$ cat src/rtl/mem_req_demux2_if.sv
// Core-side request/response bus plus the two target ports of mem_req_demux2.
interface mem_req_demux2_if;
   localparam int unsigned AW = 32;
   localparam int unsigned DW = 32;
   localparam int unsigned MW = 4;

   // core request / response
   logic          req_valid;
   logic          req_ready;
   logic [AW-1:0] req_addr;
   logic          req_we;
   logic [DW-1:0] req_wdata;
   logic [MW-1:0] req_wmask;
   logic          rsp_valid;
   logic [DW-1:0] rsp_rdata;
   logic          rsp_err;

   // target request side (fields shared by both targets)
   logic          t0_valid;
   logic          t1_valid;
   logic          t0_ready;
   logic          t1_ready;
   logic [AW-1:0] t_addr;
   logic          t_we;
   logic [DW-1:0] t_wdata;
   logic [MW-1:0] t_wmask;

   // target response side
   logic          t0_rsp_valid;
   logic          t1_rsp_valid;
   logic [DW-1:0] t0_rsp_rdata;
   logic [DW-1:0] t1_rsp_rdata;

   // environment view: drives the core request and the target responses
   modport master (
      output req_valid, req_addr, req_we, req_wdata, req_wmask,
      output t0_ready, t1_ready, t0_rsp_valid, t1_rsp_valid, t0_rsp_rdata, t1_rsp_rdata,
      input  req_ready, rsp_valid, rsp_rdata, rsp_err,
      input  t0_valid, t1_valid, t_addr, t_we, t_wdata, t_wmask
   );

   // demux view
   modport slave (
      input  req_valid, req_addr, req_we, req_wdata, req_wmask,
      input  t0_ready, t1_ready, t0_rsp_valid, t1_rsp_valid, t0_rsp_rdata, t1_rsp_rdata,
      output req_ready, rsp_valid, rsp_rdata, rsp_err,
      output t0_valid, t1_valid, t_addr, t_we, t_wdata, t_wmask
   );
endinterface

$ cat src/rtl/mem_req_demux2.sv
// Address-based 1-to-2 demux of the data-memory request stream (t0 = RAM,
// t1 = MMIO). One transaction in flight, registered target fields, response
// timeout and misaligned-address error.
module mem_req_demux2 #(
   parameter logic [31:0] MMIO_BASE      = 32'h8000_0000,
   parameter int unsigned TIMEOUT_CYCLES = 16
) (
   input  logic           clk,
   input  logic           reset,
   mem_req_demux2_if.slave bus
);
   localparam int unsigned   TW         = $clog2(TIMEOUT_CYCLES);
   localparam logic [TW-1:0] TIMER_LAST = TW'(TIMEOUT_CYCLES - 1);

   typedef enum logic [1:0] {
      IDLE = 2'd0,
      REQ  = 2'd1,
      RESP = 2'd2
   } state_t;

   state_t        state;
   logic          sel;
   logic [TW-1:0] timer;

   logic          sel_ready;
   logic          sel_rsp_valid;
   logic [31:0]   sel_rsp_rdata;
   logic          timer_done;
   logic          req_mmio;
   logic          req_misaligned;

   // Selected-target view and request decode.
   always_comb begin
      sel_ready      = sel ? bus.t1_ready     : bus.t0_ready;
      sel_rsp_valid  = sel ? bus.t1_rsp_valid : bus.t0_rsp_valid;
      sel_rsp_rdata  = sel ? bus.t1_rsp_rdata : bus.t0_rsp_rdata;
      timer_done     = (timer == TIMER_LAST);
      req_mmio       = (bus.req_addr >= MMIO_BASE);
      req_misaligned = (bus.req_addr[1:0] != 2'b00);
   end

   // Transaction FSM with registered outputs. In REQ only a target response
   // counts as completion, so a timeout beats a same-cycle t_ready there.
   always_ff @(posedge clk or posedge reset) begin
      if (reset) begin
         state         <= IDLE;
         sel           <= 1'b0;
         timer         <= '0;
         bus.req_ready <= 1'b1;
         bus.rsp_valid <= 1'b0;
         bus.rsp_err   <= 1'b0;
         bus.rsp_rdata <= '0;
         bus.t0_valid  <= 1'b0;
         bus.t1_valid  <= 1'b0;
         bus.t_addr    <= '0;
         bus.t_we      <= 1'b0;
         bus.t_wdata   <= '0;
         bus.t_wmask   <= '0;
      end else begin
         bus.rsp_valid <= 1'b0;
         case (state)
            IDLE: begin
               if (bus.req_valid) begin
                  bus.t_addr  <= bus.req_addr;
                  bus.t_we    <= bus.req_we;
                  bus.t_wdata <= bus.req_wdata;
                  bus.t_wmask <= bus.req_wmask;
                  sel         <= req_mmio;
                  if (req_misaligned) begin
                     bus.rsp_valid <= 1'b1;
                     bus.rsp_err   <= 1'b1;
                     bus.rsp_rdata <= '0;
                  end else begin
                     state         <= REQ;
                     timer         <= '0;
                     bus.req_ready <= 1'b0;
                     bus.t0_valid  <= !req_mmio;
                     bus.t1_valid  <= req_mmio;
                  end
               end
            end
            REQ: begin
               timer <= timer + TW'(1);
               if (timer_done) begin
                  state         <= IDLE;
                  bus.req_ready <= 1'b1;
                  bus.t0_valid  <= 1'b0;
                  bus.t1_valid  <= 1'b0;
                  bus.rsp_valid <= 1'b1;
                  bus.rsp_err   <= 1'b1;
                  bus.rsp_rdata <= '0;
               end else if (sel_ready) begin
                  state        <= RESP;
                  bus.t0_valid <= 1'b0;
                  bus.t1_valid <= 1'b0;
               end
            end
            RESP: begin
               timer <= timer + TW'(1);
               if (sel_rsp_valid) begin
                  state         <= IDLE;
                  bus.req_ready <= 1'b1;
                  bus.rsp_valid <= 1'b1;
                  bus.rsp_err   <= 1'b0;
                  bus.rsp_rdata <= bus.t_we ? 32'd0 : sel_rsp_rdata;
               end else if (timer_done) begin
                  state         <= IDLE;
                  bus.req_ready <= 1'b1;
                  bus.rsp_valid <= 1'b1;
                  bus.rsp_err   <= 1'b1;
                  bus.rsp_rdata <= '0;
               end
            end
            default: begin
               state         <= IDLE;
               bus.req_ready <= 1'b1;
               bus.t0_valid  <= 1'b0;
               bus.t1_valid  <= 1'b0;
            end
         endcase
      end
   end
endmodule
$ cat src/flat_wrapper.sv
// flat-port wrapper written by rule: the top's interface ports become plain ports
module mem_req_demux2_flat 
#(
   parameter logic [31:0] MMIO_BASE      = 32'h8000_0000,
   parameter int unsigned TIMEOUT_CYCLES = 16
)
  (clk, reset, bus_req_valid, bus_req_addr, bus_req_we, bus_req_wdata, bus_req_wmask, bus_t0_ready, bus_t1_ready, bus_t0_rsp_valid, bus_t1_rsp_valid, bus_t0_rsp_rdata, bus_t1_rsp_rdata, bus_req_ready, bus_rsp_valid, bus_rsp_rdata, bus_rsp_err, bus_t0_valid, bus_t1_valid, bus_t_addr, bus_t_we, bus_t_wdata, bus_t_wmask);
  mem_req_demux2_if bus_i ();
  input  logic clk;
  input  logic reset;
  input wire logic [$bits(bus_i.req_valid)-1:0] bus_req_valid;
  input wire logic [$bits(bus_i.req_addr)-1:0] bus_req_addr;
  input wire logic [$bits(bus_i.req_we)-1:0] bus_req_we;
  input wire logic [$bits(bus_i.req_wdata)-1:0] bus_req_wdata;
  input wire logic [$bits(bus_i.req_wmask)-1:0] bus_req_wmask;
  input wire logic [$bits(bus_i.t0_ready)-1:0] bus_t0_ready;
  input wire logic [$bits(bus_i.t1_ready)-1:0] bus_t1_ready;
  input wire logic [$bits(bus_i.t0_rsp_valid)-1:0] bus_t0_rsp_valid;
  input wire logic [$bits(bus_i.t1_rsp_valid)-1:0] bus_t1_rsp_valid;
  input wire logic [$bits(bus_i.t0_rsp_rdata)-1:0] bus_t0_rsp_rdata;
  input wire logic [$bits(bus_i.t1_rsp_rdata)-1:0] bus_t1_rsp_rdata;
  output wire logic [$bits(bus_i.req_ready)-1:0] bus_req_ready;
  output wire logic [$bits(bus_i.rsp_valid)-1:0] bus_rsp_valid;
  output wire logic [$bits(bus_i.rsp_rdata)-1:0] bus_rsp_rdata;
  output wire logic [$bits(bus_i.rsp_err)-1:0] bus_rsp_err;
  output wire logic [$bits(bus_i.t0_valid)-1:0] bus_t0_valid;
  output wire logic [$bits(bus_i.t1_valid)-1:0] bus_t1_valid;
  output wire logic [$bits(bus_i.t_addr)-1:0] bus_t_addr;
  output wire logic [$bits(bus_i.t_we)-1:0] bus_t_we;
  output wire logic [$bits(bus_i.t_wdata)-1:0] bus_t_wdata;
  output wire logic [$bits(bus_i.t_wmask)-1:0] bus_t_wmask;
  assign bus_i.req_valid = bus_req_valid;
  assign bus_i.req_addr = bus_req_addr;
  assign bus_i.req_we = bus_req_we;
  assign bus_i.req_wdata = bus_req_wdata;
  assign bus_i.req_wmask = bus_req_wmask;
  assign bus_i.t0_ready = bus_t0_ready;
  assign bus_i.t1_ready = bus_t1_ready;
  assign bus_i.t0_rsp_valid = bus_t0_rsp_valid;
  assign bus_i.t1_rsp_valid = bus_t1_rsp_valid;
  assign bus_i.t0_rsp_rdata = bus_t0_rsp_rdata;
  assign bus_i.t1_rsp_rdata = bus_t1_rsp_rdata;
  assign bus_req_ready = bus_i.req_ready;
  assign bus_rsp_valid = bus_i.rsp_valid;
  assign bus_rsp_rdata = bus_i.rsp_rdata;
  assign bus_rsp_err = bus_i.rsp_err;
  assign bus_t0_valid = bus_i.t0_valid;
  assign bus_t1_valid = bus_i.t1_valid;
  assign bus_t_addr = bus_i.t_addr;
  assign bus_t_we = bus_i.t_we;
  assign bus_t_wdata = bus_i.t_wdata;
  assign bus_t_wmask = bus_i.t_wmask;
  mem_req_demux2 #(.MMIO_BASE(MMIO_BASE), .TIMEOUT_CYCLES(TIMEOUT_CYCLES)) u_core (.clk(clk), .reset(reset), .bus(bus_i));
endmodule
$ cat config.mk
export PLATFORM = ihp-sg13g2
export DESIGN_NAME = mem_req_demux2_flat
export DESIGN_NICKNAME = d
export VERILOG_FILES = /design/src/rtl/mem_req_demux2_if.sv /design/src/rtl/mem_req_demux2.sv /design/src/flat_wrapper.sv
export SDC_FILE = /design/constraint.sdc
export NUM_CORES = 1
export LEC_CHECK = 0
export BUFFER_PORTS_ARGS = -buffer_cell sg13g2_buf_2
export CORE_UTILIZATION = 30
export DETAILED_ROUTE_END_ITERATION = 7
export SLEW_MARGIN = 40
export SYNTH_ARGS = -nofsm -noshare
export SYNTH_HDL_FRONTEND = slang
export SYNTH_SLANG_ARGS = --single-unit
$ cat constraint.sdc
create_clock -name clk -period 2.8 [get_ports clk]
set_clock_uncertainty 0.05 [all_clocks]
set_input_delay 0 -clock clk [delete_from_list [all_inputs] [get_ports clk]]
set_output_delay 0 -clock clk [all_outputs]
set_load 0.05 [all_outputs]
==> results.yml, run 1 <==
yosys:
  synth_seq_cells: 112
  synth.avg_cell_area_um2: 22.03
  ys_types: 26
  synth_cells: 406
  yosysSeqAreaShare_pct: 61.35
  syn_area_um2: 8943
  synth.net_count: 546
  synth_warnings: 1
timing:
  tightest_slew_ns: 0.3249
  rsz0062_at_grt: "false"
  timing.fmax_mhz: 599.7
  tns_ns: 0
  finalSetupViolCount: 0
  relSlewSlack_pct: 87.04
  period_needed_ns: 1.667
  finalMaxSlewViolations: 0
  hold_viol: 0
  drv_fanout: 1
  period_share_pct: 59.55
routing:
  route.detailed.drc: 0
  first_pass_iters: 4
  via_count: 4503
  wl_per_cell_um: 29.25
  antenna_left: 0
  totalWireLength_mm: 24.28
  wl_metal2_mm: 12.67
  route.metal3.wl_mm: 11.07
  drt-initial-drc-count: 188
  via_per_inst: 5.425
  wl_metal4_um: 540
status:
  violations: "fanout limit"
  status: "finished with violations"
placed_design:
  routabilityCongestion: 0.5885
  hpwl_mm: 17.10
  port_buffers: 245
  placed_cells: 675
clock_network:
  tritoncts: "built"
  cts.sinks: 112
  numCtsBuffers: 17
  cts-htree-levels: 4
  root_buffer: "buf_8"
  post-cts-setup-buffer-count: 0
  clkTransAtPathRegs_ns: 0.03
  insertion_delay_ns: 0.29
  clockBufferDepth: 2
floorplanning:
  io_pins: 246
  die_w_um: 207.7
  start_util_pct: 30.51
  tapCellCount: 0
  num_rows: 45
  die_y_um: 207.7
  die_area_um2: 43120
  coreArea_um2: 29310
setup_path:
  critical_path_class: "reg2reg"
  slowest_delay_ns: 0.39
  worst_setup_path_start_kind: "flip-flop"
  cpMostUsedCell: "buf_1"
  cp_cell_sequence: "buf_1 -> buf_1 -> buf_1 -> nor2b_1 -> a21oi_1 -> dlygate4sd3_1 -> nor2_1 -> a21o_1"
  worstPathMaxFanout: 8
  cp.required_ns: 2.94
  crit_arrival_ns: 1.81
  rr_worst_depth: 8
  crit_slowest_cell: "dlygate4sd3_1"
  worst_setup_path_end_kind: "flip-flop"
flow_run:
  cap_violations: 0
min_path:
  whs_path_depth: 5
  hp-class: "in2reg"
global_route:
  grt_use_total_pct: 7.371
  antenna_found_initial: 0
  grt_overflow: 0
  grt_max_degree: 17
  grt_pass1_vias: 4892
  grt_pass1_wl_mm: 35.47
finish:
  layout_common_cells: "buf_2, dlygate4sd3_1, dfrbpq_1"
  regArea_um2: 5487
  fillers: 1591
  layout-drive-gt1-share_pct: 31.81
  diodes: 0
  fin_cells: 830
  utilization_pct: 48.51
  nNetsFinal: 972
  area_growth_pct: 58.98
  mostFrequentLayoutCell: "buf_2"
  multiInputGateArea_um2: 3088
power_and_ir_drop:
  p_leak_nw: 1085
  ir_drop_v: 0.006744
  powerDensity_nw_per_um2: 538.7
registers in the layout, indices dropped and copies added, names as in the netlist:
signal / flops
u_core.state: 2
u_core.bus.rsp_rdata: 32
u_core.timer: 4
u_core.bus.t_addr: 31
u_core.bus.t_wmask: 4
u_core.bus.t0_valid: 1
u_core.sel: 1
u_core.bus.t_we: 1
u_core.bus.rsp_err: 1
u_core.bus.req_ready: 1
u_core.bus.t1_valid: 1
u_core.bus.rsp_valid: 1
u_core.bus.t_wdata: 32
per-layer routing:
metal   GRT usage, %  up-vias  part of all wire (%)
Metal1             -     2343                     -
Metal2         17.67     2084                    52
Metal3         12.18       76                    46
Metal4        0.1850        0                   2.2
Metal5             0        -                     0
critical path: cells and delay by family (launching register included):
family / cells / cell delay (ns)
compound gates: 2 / 0.18
buf+inv: 4 / 0.94
flops: 1 / 0.28
simple gates: 2 / 0.11
synthesized netlist by cell type, drive strengths merged:
| cell type | count | area share (%) |
|---|---|---|
| xnor2 | 1 | 0.16 |
| and2 | 1 | 0.10 |
| buf | 28 | 3.7 |
| a221oi | 4 | 0.65 |
| nor4 | 1 | 0.12 |
| o21ai | 11 | 1.1 |
| nand3 | 3 | 0.30 |
| nand2 | 4 | 0.32 |
| a22oi | 3 | 0.36 |
| and4 | 1 | 0.16 |
| or2 | 1 | 0.10 |
| nor2 | 40 | 3.3 |
| nor2b | 37 | 3.8 |
| inv | 7 | 0.43 |
| nand2b | 2 | 0.20 |
| a21oi | 43 | 4.4 |
| a21o | 33 | 4.7 |
| and3 | 1 | 0.14 |
| nand4 | 1 | 0.12 |
| dfrbpq | 112 | 61 |
| mux2 | 71 | 14 |
| xor2 | 1 | 0.16 |
path summary, 6_finish.rpt:
kind,from,to,slack (ns)
setup / recovery,u_core.sel$_DFFE_PP0P_,u_core.bus.rsp_rdata[18]$_DFFE_PP0P_,1.13
hold / removal,bus_t1_rsp_valid,u_core.bus.req_ready$_DFFE_PP1P_,0.04
setup reg to reg,u_core.sel$_DFFE_PP0P_,u_core.bus.rsp_rdata[18]$_DFFE_PP0P_,1.13
hold reg to reg,u_core.bus.rsp_rdata[14]$_DFFE_PP0P_,u_core.bus.rsp_rdata[14]$_DFFE_PP0P_,0.26
max in group asynchronous,reset,u_core.timer[2]$_DFFE_PP0P_,1.54
min in group asynchronous,reset,u_core.bus.t_addr[23]$_DFFE_PP0P_,0.36
cell type report:
type | instances | area share [%]
Inverter | 7 | 0.2680
Timing Repair Buffer | 435 | 34.15
Multi-Input combinational cell | 259 | 21.72
Sequential cell | 112 | 38.59
Clock buffer | 17 | 5.271
through the flow:
stage	hold WS [ns]	setup slack [ns]	area (um2)	total power, mW
3_5_place_dp	0.1163	1.215	11210	6.071
4_1_cts	0.01856	1.156	14220	7.680
2_1_floorplan	0.03183	0.6202	8943	5.302
3_3_place_gp	0.1132	1.280	11210	6.055
5_1_grt	0.04302	1.011	14220	7.970
6_report	0.03962	1.133	14220	7.659
report_power, final:
| group | switching [mW] | internal (mW) | total (mW) |
|---|---|---|---|
| logic | 1.83 | 1.16 | 2.99 |
| registers | 0.261 | 3.11 | 3.38 |
| clock network | 0.434 | 0.855 | 1.29 |
| total | 2.52 | 5.13 | 7.66 |
timing repair:
action,4_1_cts,5_1_grt
hold endpoints to repair,110,0
endpoints found under the setup margin,0,0
resized for setup,0,0
hold buffers,138,0
logic make-up after synthesis:
| family | Yosys count | share of synthesized area, % |
|---|---|---|
| DFF | 112 | 61.35 |
| buffers and inverters | 35 | 4.119 |
| and+or+nand+nor | 92 | 8.623 |
| xor gates and xnor gates | 2 | 0.3246 |
| AOI/OAI and AO/OA | 94 | 11.18 |
| muxes | 71 | 14.40 |
No activity file was read; power rests on OpenSTA's default activity.
==> inputs of run 2 (changes only) <==
- clock period: 2.8 -> 1.7 ns (I/O delays scaled with it)
==> results.yml, run 2 (synthesized netlist as in run 1, its figures left out) <==
global_route:
  grt_use_total_pct: 7.442
  grt_pass1_wl_mm: 35.92
  antenna_found_initial: 0
  grt_overflow: 0
  grt_max_degree: 17
  grt_pass1_vias: 5025
placed_design:
  pre_cts_slack_ns: 0.2457
  port_buffers: 245
  placed_cells: 682
  hpwl_mm: 17.06
  routabilityCongestion: 0.5850
finish:
  layout_common_cells: "buf_2, dlygate4sd3_1, dfrbpq_1"
  multiInputGateArea_um2: 3088
  regArea_um2: 5487
  diodes: 0
  mostFrequentLayoutCell: "buf_2"
  area_growth_pct: 59.69
  fillers: 1578
  fin_cells: 836
  largestRegisters: "u_core.bus.rsp_rdata (32), u_core.bus.t_wdata (32), u_core.bus.t_addr (31)"
  utilization_pct: 48.72
  layout-drive-gt1-share_pct: 32.78
  nNetsFinal: 978
timing:
  period_needed_ns: 1.589
  post-route-worst-setup-slack_ns: 0.1107
  hold_viol: 0
  finalSetupViolCount: 0
  timing.fmax_mhz: 629.2
  relSlewSlack_pct: 89.67
  finalMaxSlewViolations: 0
  drv_fanout: 1
  tns_ns: 0
  period_share_pct: 93.49
  tightest_slew_ns: 0.2590
power_and_ir_drop:
  pwr-share-comb_pct: 39.1
  pwr-share-clk_pct: 16.9
  seqPwrFrac_pct: 44.0
  ir_drop_v: 0.008549
  p_leak_nw: 1081
  netSwitchingPower_mw: 4.167
  switching_share_pct: 33.03
  p_int_mw: 8.447
  powerDensity_nw_per_um2: 883.4
clock_network:
  tritoncts: "built"
  numCtsBuffers: 17
  post-cts-setup-buffer-count: 0
  insertion_delay_ns: 0.30
  clkTransAtPathRegs_ns: 0.03
  root_buffer: "buf_8"
  cts-htree-levels: 4
  clockBufferDepth: 2
  cts.sinks: 112
floorplanning:
  tapCellCount: 0
  die_area_um2: 43120
  die_y_um: 207.7
  num_rows: 45
  start_util_pct: 30.51
  die_w_um: 207.7
  coreArea_um2: 29310
  io_pins: 246
min_path:
  hp-class: "in2async"
setup_path:
  worst_setup_path_start_kind: "flip-flop"
  slowest_delay_ns: 0.39
  cp_cell_sequence: "buf_1 -> buf_1 -> buf_2 -> nor2b_1 -> a21oi_1 -> dlygate4sd3_1 -> nor2_1 -> a21o_1"
  worst_setup_path_end_kind: "flip-flop"
  crit_slowest_cell: "dlygate4sd3_1"
  crit_arrival_ns: 1.72
  cp.required_ns: 1.84
  cpMostUsedCell: "buf_1"
  worstPathMaxFanout: 8
  critical_path_class: "reg2reg"
routing:
  via_per_inst: 5.378
  via_count: 4496
  first_pass_iters: 4
  antenna_left: 0
  route.detailed.drc: 0
  wl_per_cell_um: 29.33
  totalWireLength_mm: 24.52
  drt-initial-drc-count: 161
status:
  violations: "fanout limit"
  status: "finished with violations"
flow_run:
  cap_violations: 0
==> run 2: cell count changes in the layout (fill, tap and decap cells not counted) <==
| cell | previous run | this run |
|---|---|---|
| buf_1 | 51 | 49 |
| buf_2 | 246 | 253 |
| buf_4 | 0 | 2 |
| dlygate4sd3_1 | 138 | 137 |
| inv_1 | 7 | 6 |
| inv_2 | 0 | 1 |
==> run 2: path summary, 6_finish.rpt <==
check | slack (ns) | start | endpoint | cells after the start
hold reg to reg | 0.26 | u_core.bus.t1_valid$_DFFE_PP0P_ | u_core.bus.t1_valid$_DFFE_PP0P_ | 2
max in group asynchronous | 1.17 | reset | u_core.bus.t_addr[24]$_DFFE_PP0P_ | 5
min in group clk | 0.04 | bus_t1_ready | u_core.bus.t1_valid$_DFFE_PP0P_ | 5
setup / recovery | 0.11 | u_core.sel$_DFFE_PP0P_ | u_core.bus.rsp_rdata[13]$_DFFE_PP0P_ | 8
hold / removal | 0.04 | reset | u_core.bus.t0_valid$_DFFE_PP0P_ | 3
setup reg to reg | 0.11 | u_core.sel$_DFFE_PP0P_ | u_core.bus.rsp_rdata[13]$_DFFE_PP0P_ | 8
==> run 2: power groups by stage <==
stage	sequential (mW)	combinational, mW	clock [mW]
global placement	5.58	4.44	0
floorplan	7.28	1.44	0
detailed placement	5.58	4.46	0
CTS	5.56	4.91	2.17
global route	5.66	5.19	2.27
finish	5.56	4.93	2.13
==> run 2: metal layers <==
layer | global-route usage (%) | routed length, um
Metal5 | 0 | 0
Metal2 | 17.95 | 13080
Metal4 | 0.1028 | 235
Metal3 | 12.27 | 11200
==> run 2: cell type report <==
cell class / instances / share of cell area (%)
clock buffer: 17 / 5.247
inverter: 7 / 0.2795
multi-input combinational: 259 / 21.62
sequential: 112 / 38.42
timing repair buffer: 441 / 34.43
==> run 2: timing repair <==
| action | CTS | global route |
|---|---|---|
| gates resized for setup | 0 | 1 |
| endpoints found under the hold margin | 105 | 0 |
| endpoints found under the setup margin | 0 | 1 |
| hold buffers | 137 | 0 |
==> run 2: critical path, delay by kind of cell, from the launching register on <==
kind | cells | cell delay (ns)
buffers and inverters | 4 | 0.91
and+or+nand+nor | 2 | 0.10
AOI/OAI and AO/OA | 2 | 0.17
DFF | 1 | 0.25
==> run 2: metrics by stage <==
stage | hold WS, ns | power [mW] | cell area, um2
6_report | 0.04148 | 12.62 | 14280
5_1_grt | 0.05013 | 13.12 | 14280
3_3_place_gp | 0.1113 | 10.02 | 11290
4_1_cts | 0.009575 | 12.64 | 14280
2_1_floorplan | 0.03183 | 8.718 | 8945
3_5_place_dp | 0.1133 | 10.03 | 11290
==> inputs of run 3 (changes only) <==
==> constraint.sdc (replaced) <==
create_clock -name clk -period 1.7 [get_ports clk]
set_clock_uncertainty 0.05 [all_clocks]
set_input_delay 0.255 -clock clk [delete_from_list [all_inputs] [get_ports clk]]
set_output_delay 0.255 -clock clk [all_outputs]
set_load 0.05 [all_outputs]
==> results.yml, run 3 (synthesized netlist as in run 1, its figures left out) <==
status:
  status: "finished with violations"
  violations: "fanout limit"
clock_network:
  post-cts-setup-buffer-count: 0
  cts-htree-levels: 4
  cts.sinks: 112
  cts_resized: 0
  root_buffer: "buf_8"
  clkTransAtPathRegs_ns: 0.03
  tritoncts: "built"
  clockBufferDepth: 2
  cts_hold_repair.buffers: 0
  numCtsBuffers: 17
  insertion_delay_ns: 0.30
timing:
  relSlewSlack_pct: 90.82
  finalSetupViolCount: 0
  rsz0062_at_grt: "false"
  period_share_pct: 78.51
  tns_ns: 0
  drv_fanout: 1
  period_needed_ns: 1.335
  timing.fmax_mhz: 749.2
  hold_viol: 0
  tightest_slew_ns: 0.2302
  finalMaxSlewViolations: 0
global_route:
  grt_pass1_vias: 4287
  grt_overflow: 0
  grt_pass1_wl_mm: 29.99
  antenna_found_initial: 0
  grt_max_degree: 17
  grt_use_total_pct: 6.254
setup_path:
  regToRegSetupSlack_ns: 0.37
  worst_setup_path_start_kind: "flip-flop"
  cp_cell_sequence: "mux2_1 -> a221oi_1 -> a21o_1 -> buf_1 -> a21o_1"
  reg2reg_from: "u_core.sel$_DFFE_PP0P_"
  crit_slowest_cell: "dfrbpq_1"
  critical_path_class: "reg2reg"
  worst_setup_path_end_kind: "flip-flop"
  r2r-end: "u_core.bus.rsp_rdata[10]$_DFFE_PP0P_"
  rr_worst_depth: 5
  slowest_delay_ns: 0.26
  crit_arrival_ns: 1.47
  cpMostUsedCell: "a21o_1"
  cp.required_ns: 1.83
  setup.worst_path.start: "u_core.sel$_DFFE_PP0P_"
  worstPathMaxFanout: 8
finish:
  layout_common_cells: "buf_2, dfrbpq_1, mux2_1"
  fillers: 1773
  diodes: 0
  fin_area_um2: 12060
  mostFrequentLayoutCell: "buf_2"
  area_growth_pct: 34.90
  largestRegisters: "u_core.bus.rsp_rdata (32), u_core.bus.t_wdata (32), u_core.bus.t_addr (31)"
  layout-drive-gt1-share_pct: 39.00
  nNetsFinal: 842
floorplanning:
  die_w_um: 207.7
  start_util_pct: 30.51
  num_rows: 45
  coreArea_um2: 29310
  io_pins: 246
  die_area_um2: 43120
  tapCellCount: 0
  die_y_um: 207.7
routing:
  wl_per_cell_um: 29.40
  route.detailed.drc: 0
  via_per_inst: 5.433
  first_pass_iters: 4
  antenna_left: 0
  totalWireLength_mm: 20.58
  drt-initial-drc-count: 135
  via_count: 3803
min_path:
  hp-class: "in2reg"
  whs_path_depth: 2
  whs_endpoint: "u_core.bus.t0_valid$_DFFE_PP0P_"
  hold_start: "bus_req_addr[31]"
flow_run:
  cap_violations: 0
power_and_ir_drop:
  pwr-share-comb_pct: 36.5
  pwr-share-clk_pct: 17.6
  powerDensity_nw_per_um2: 1001
  seqPwrFrac_pct: 46.0
  ir_drop_v: 0.008531
  netSwitchingPower_mw: 4.046
  p_leak_nw: 1166
  p_int_mw: 8.033
  switching_share_pct: 33.49
placed_design:
  place_area_um2: 11310
  port_buffers: 245
  hpwl_mm: 17.12
  routabilityCongestion: 0.5889
-- run 3: cell count changes in the layout (fill, tap and decap cells not counted) --
cell and change:
buf_1 +2, dlygate4sd3_1 -137, buf_2 -2, buf_8 +1
-- run 3: routing by layer --
layer	part of all wire (%)	track usage (%)	wire length, um	vias to the layer above
Metal1	-	-	-	2089
Metal5	0	0	0	-
Metal4	0.32	0	65	0
Metal3	51	11.58	10560	20
Metal2	48	13.55	9957	1694
-- run 3: area by class of cell --
cell class                      count  area (um2)  share of cell area, %
Sequential cell                   112        5487                  45.48
Multi-Input combinational cell    259        3088                  25.60
Inverter                            7       39.92                 0.3309
Clock buffer                       17       749.3                  6.211
Timing Repair Buffer              305        2700                  22.38
-- run 3: stage by stage --
step | util [%] | setup slack [ns] | power [mW] | hold WS, ns | std cells
after floorplan | - | 0.2059 | 8.718 | 0.2273 | 406
after global placement | 38.60 | 0.3517 | 10.03 | 0.2368 | 683
after detailed placement | 38.60 | 0.3384 | 10.05 | 0.2398 | 683
after CTS | 41.16 | 0.3205 | 12.20 | 0.02798 | 700
after global routing | 41.16 | 0.2534 | 12.59 | 0.02869 | 700
final | 41.16 | 0.3653 | 12.08 | 0.05259 | 700
-- run 3: worst max path at each step --
| stage | slack (ns) | depth (start not counted) | endpoint |
|---|---|---|---|
| floorplan | 0.21 | 1 | u_core.bus.req_ready$_DFFE_PP1P_ |
| global placement | 0.35 | 5 | u_core.bus.t_wdata[24]$_DFFE_PP0P_ |
| detailed placement | 0.34 | 5 | u_core.bus.rsp_rdata[7]$_DFFE_PP0P_ |
| CTS | 0.32 | 5 | u_core.bus.rsp_rdata[9]$_DFFE_PP0P_ |
| global route | 0.25 | 5 | u_core.bus.t_wdata[20]$_DFFE_PP0P_ |
| finish | 0.37 | 5 | u_core.bus.rsp_rdata[10]$_DFFE_PP0P_ |
-- run 3: power groups by stage --
stage / Clock, mW / Combinational, mW / Sequential (mW)
final: 2.12 / 4.41 / 5.55
after global routing: 2.27 / 4.67 / 5.65
after CTS: 2.17 / 4.46 / 5.57
after detailed placement: 0 / 4.48 / 5.57
after global placement: 0 / 4.45 / 5.58
after floorplan: 0 / 1.44 / 7.28
-- run 3: worst max-delay path, delay by kind of cell (launching register included) --
kind,cells,cell delay (ns)
compound gates,3,0.49
flops,1,0.26
mux,1,0.23
buf+inv,1,0.19
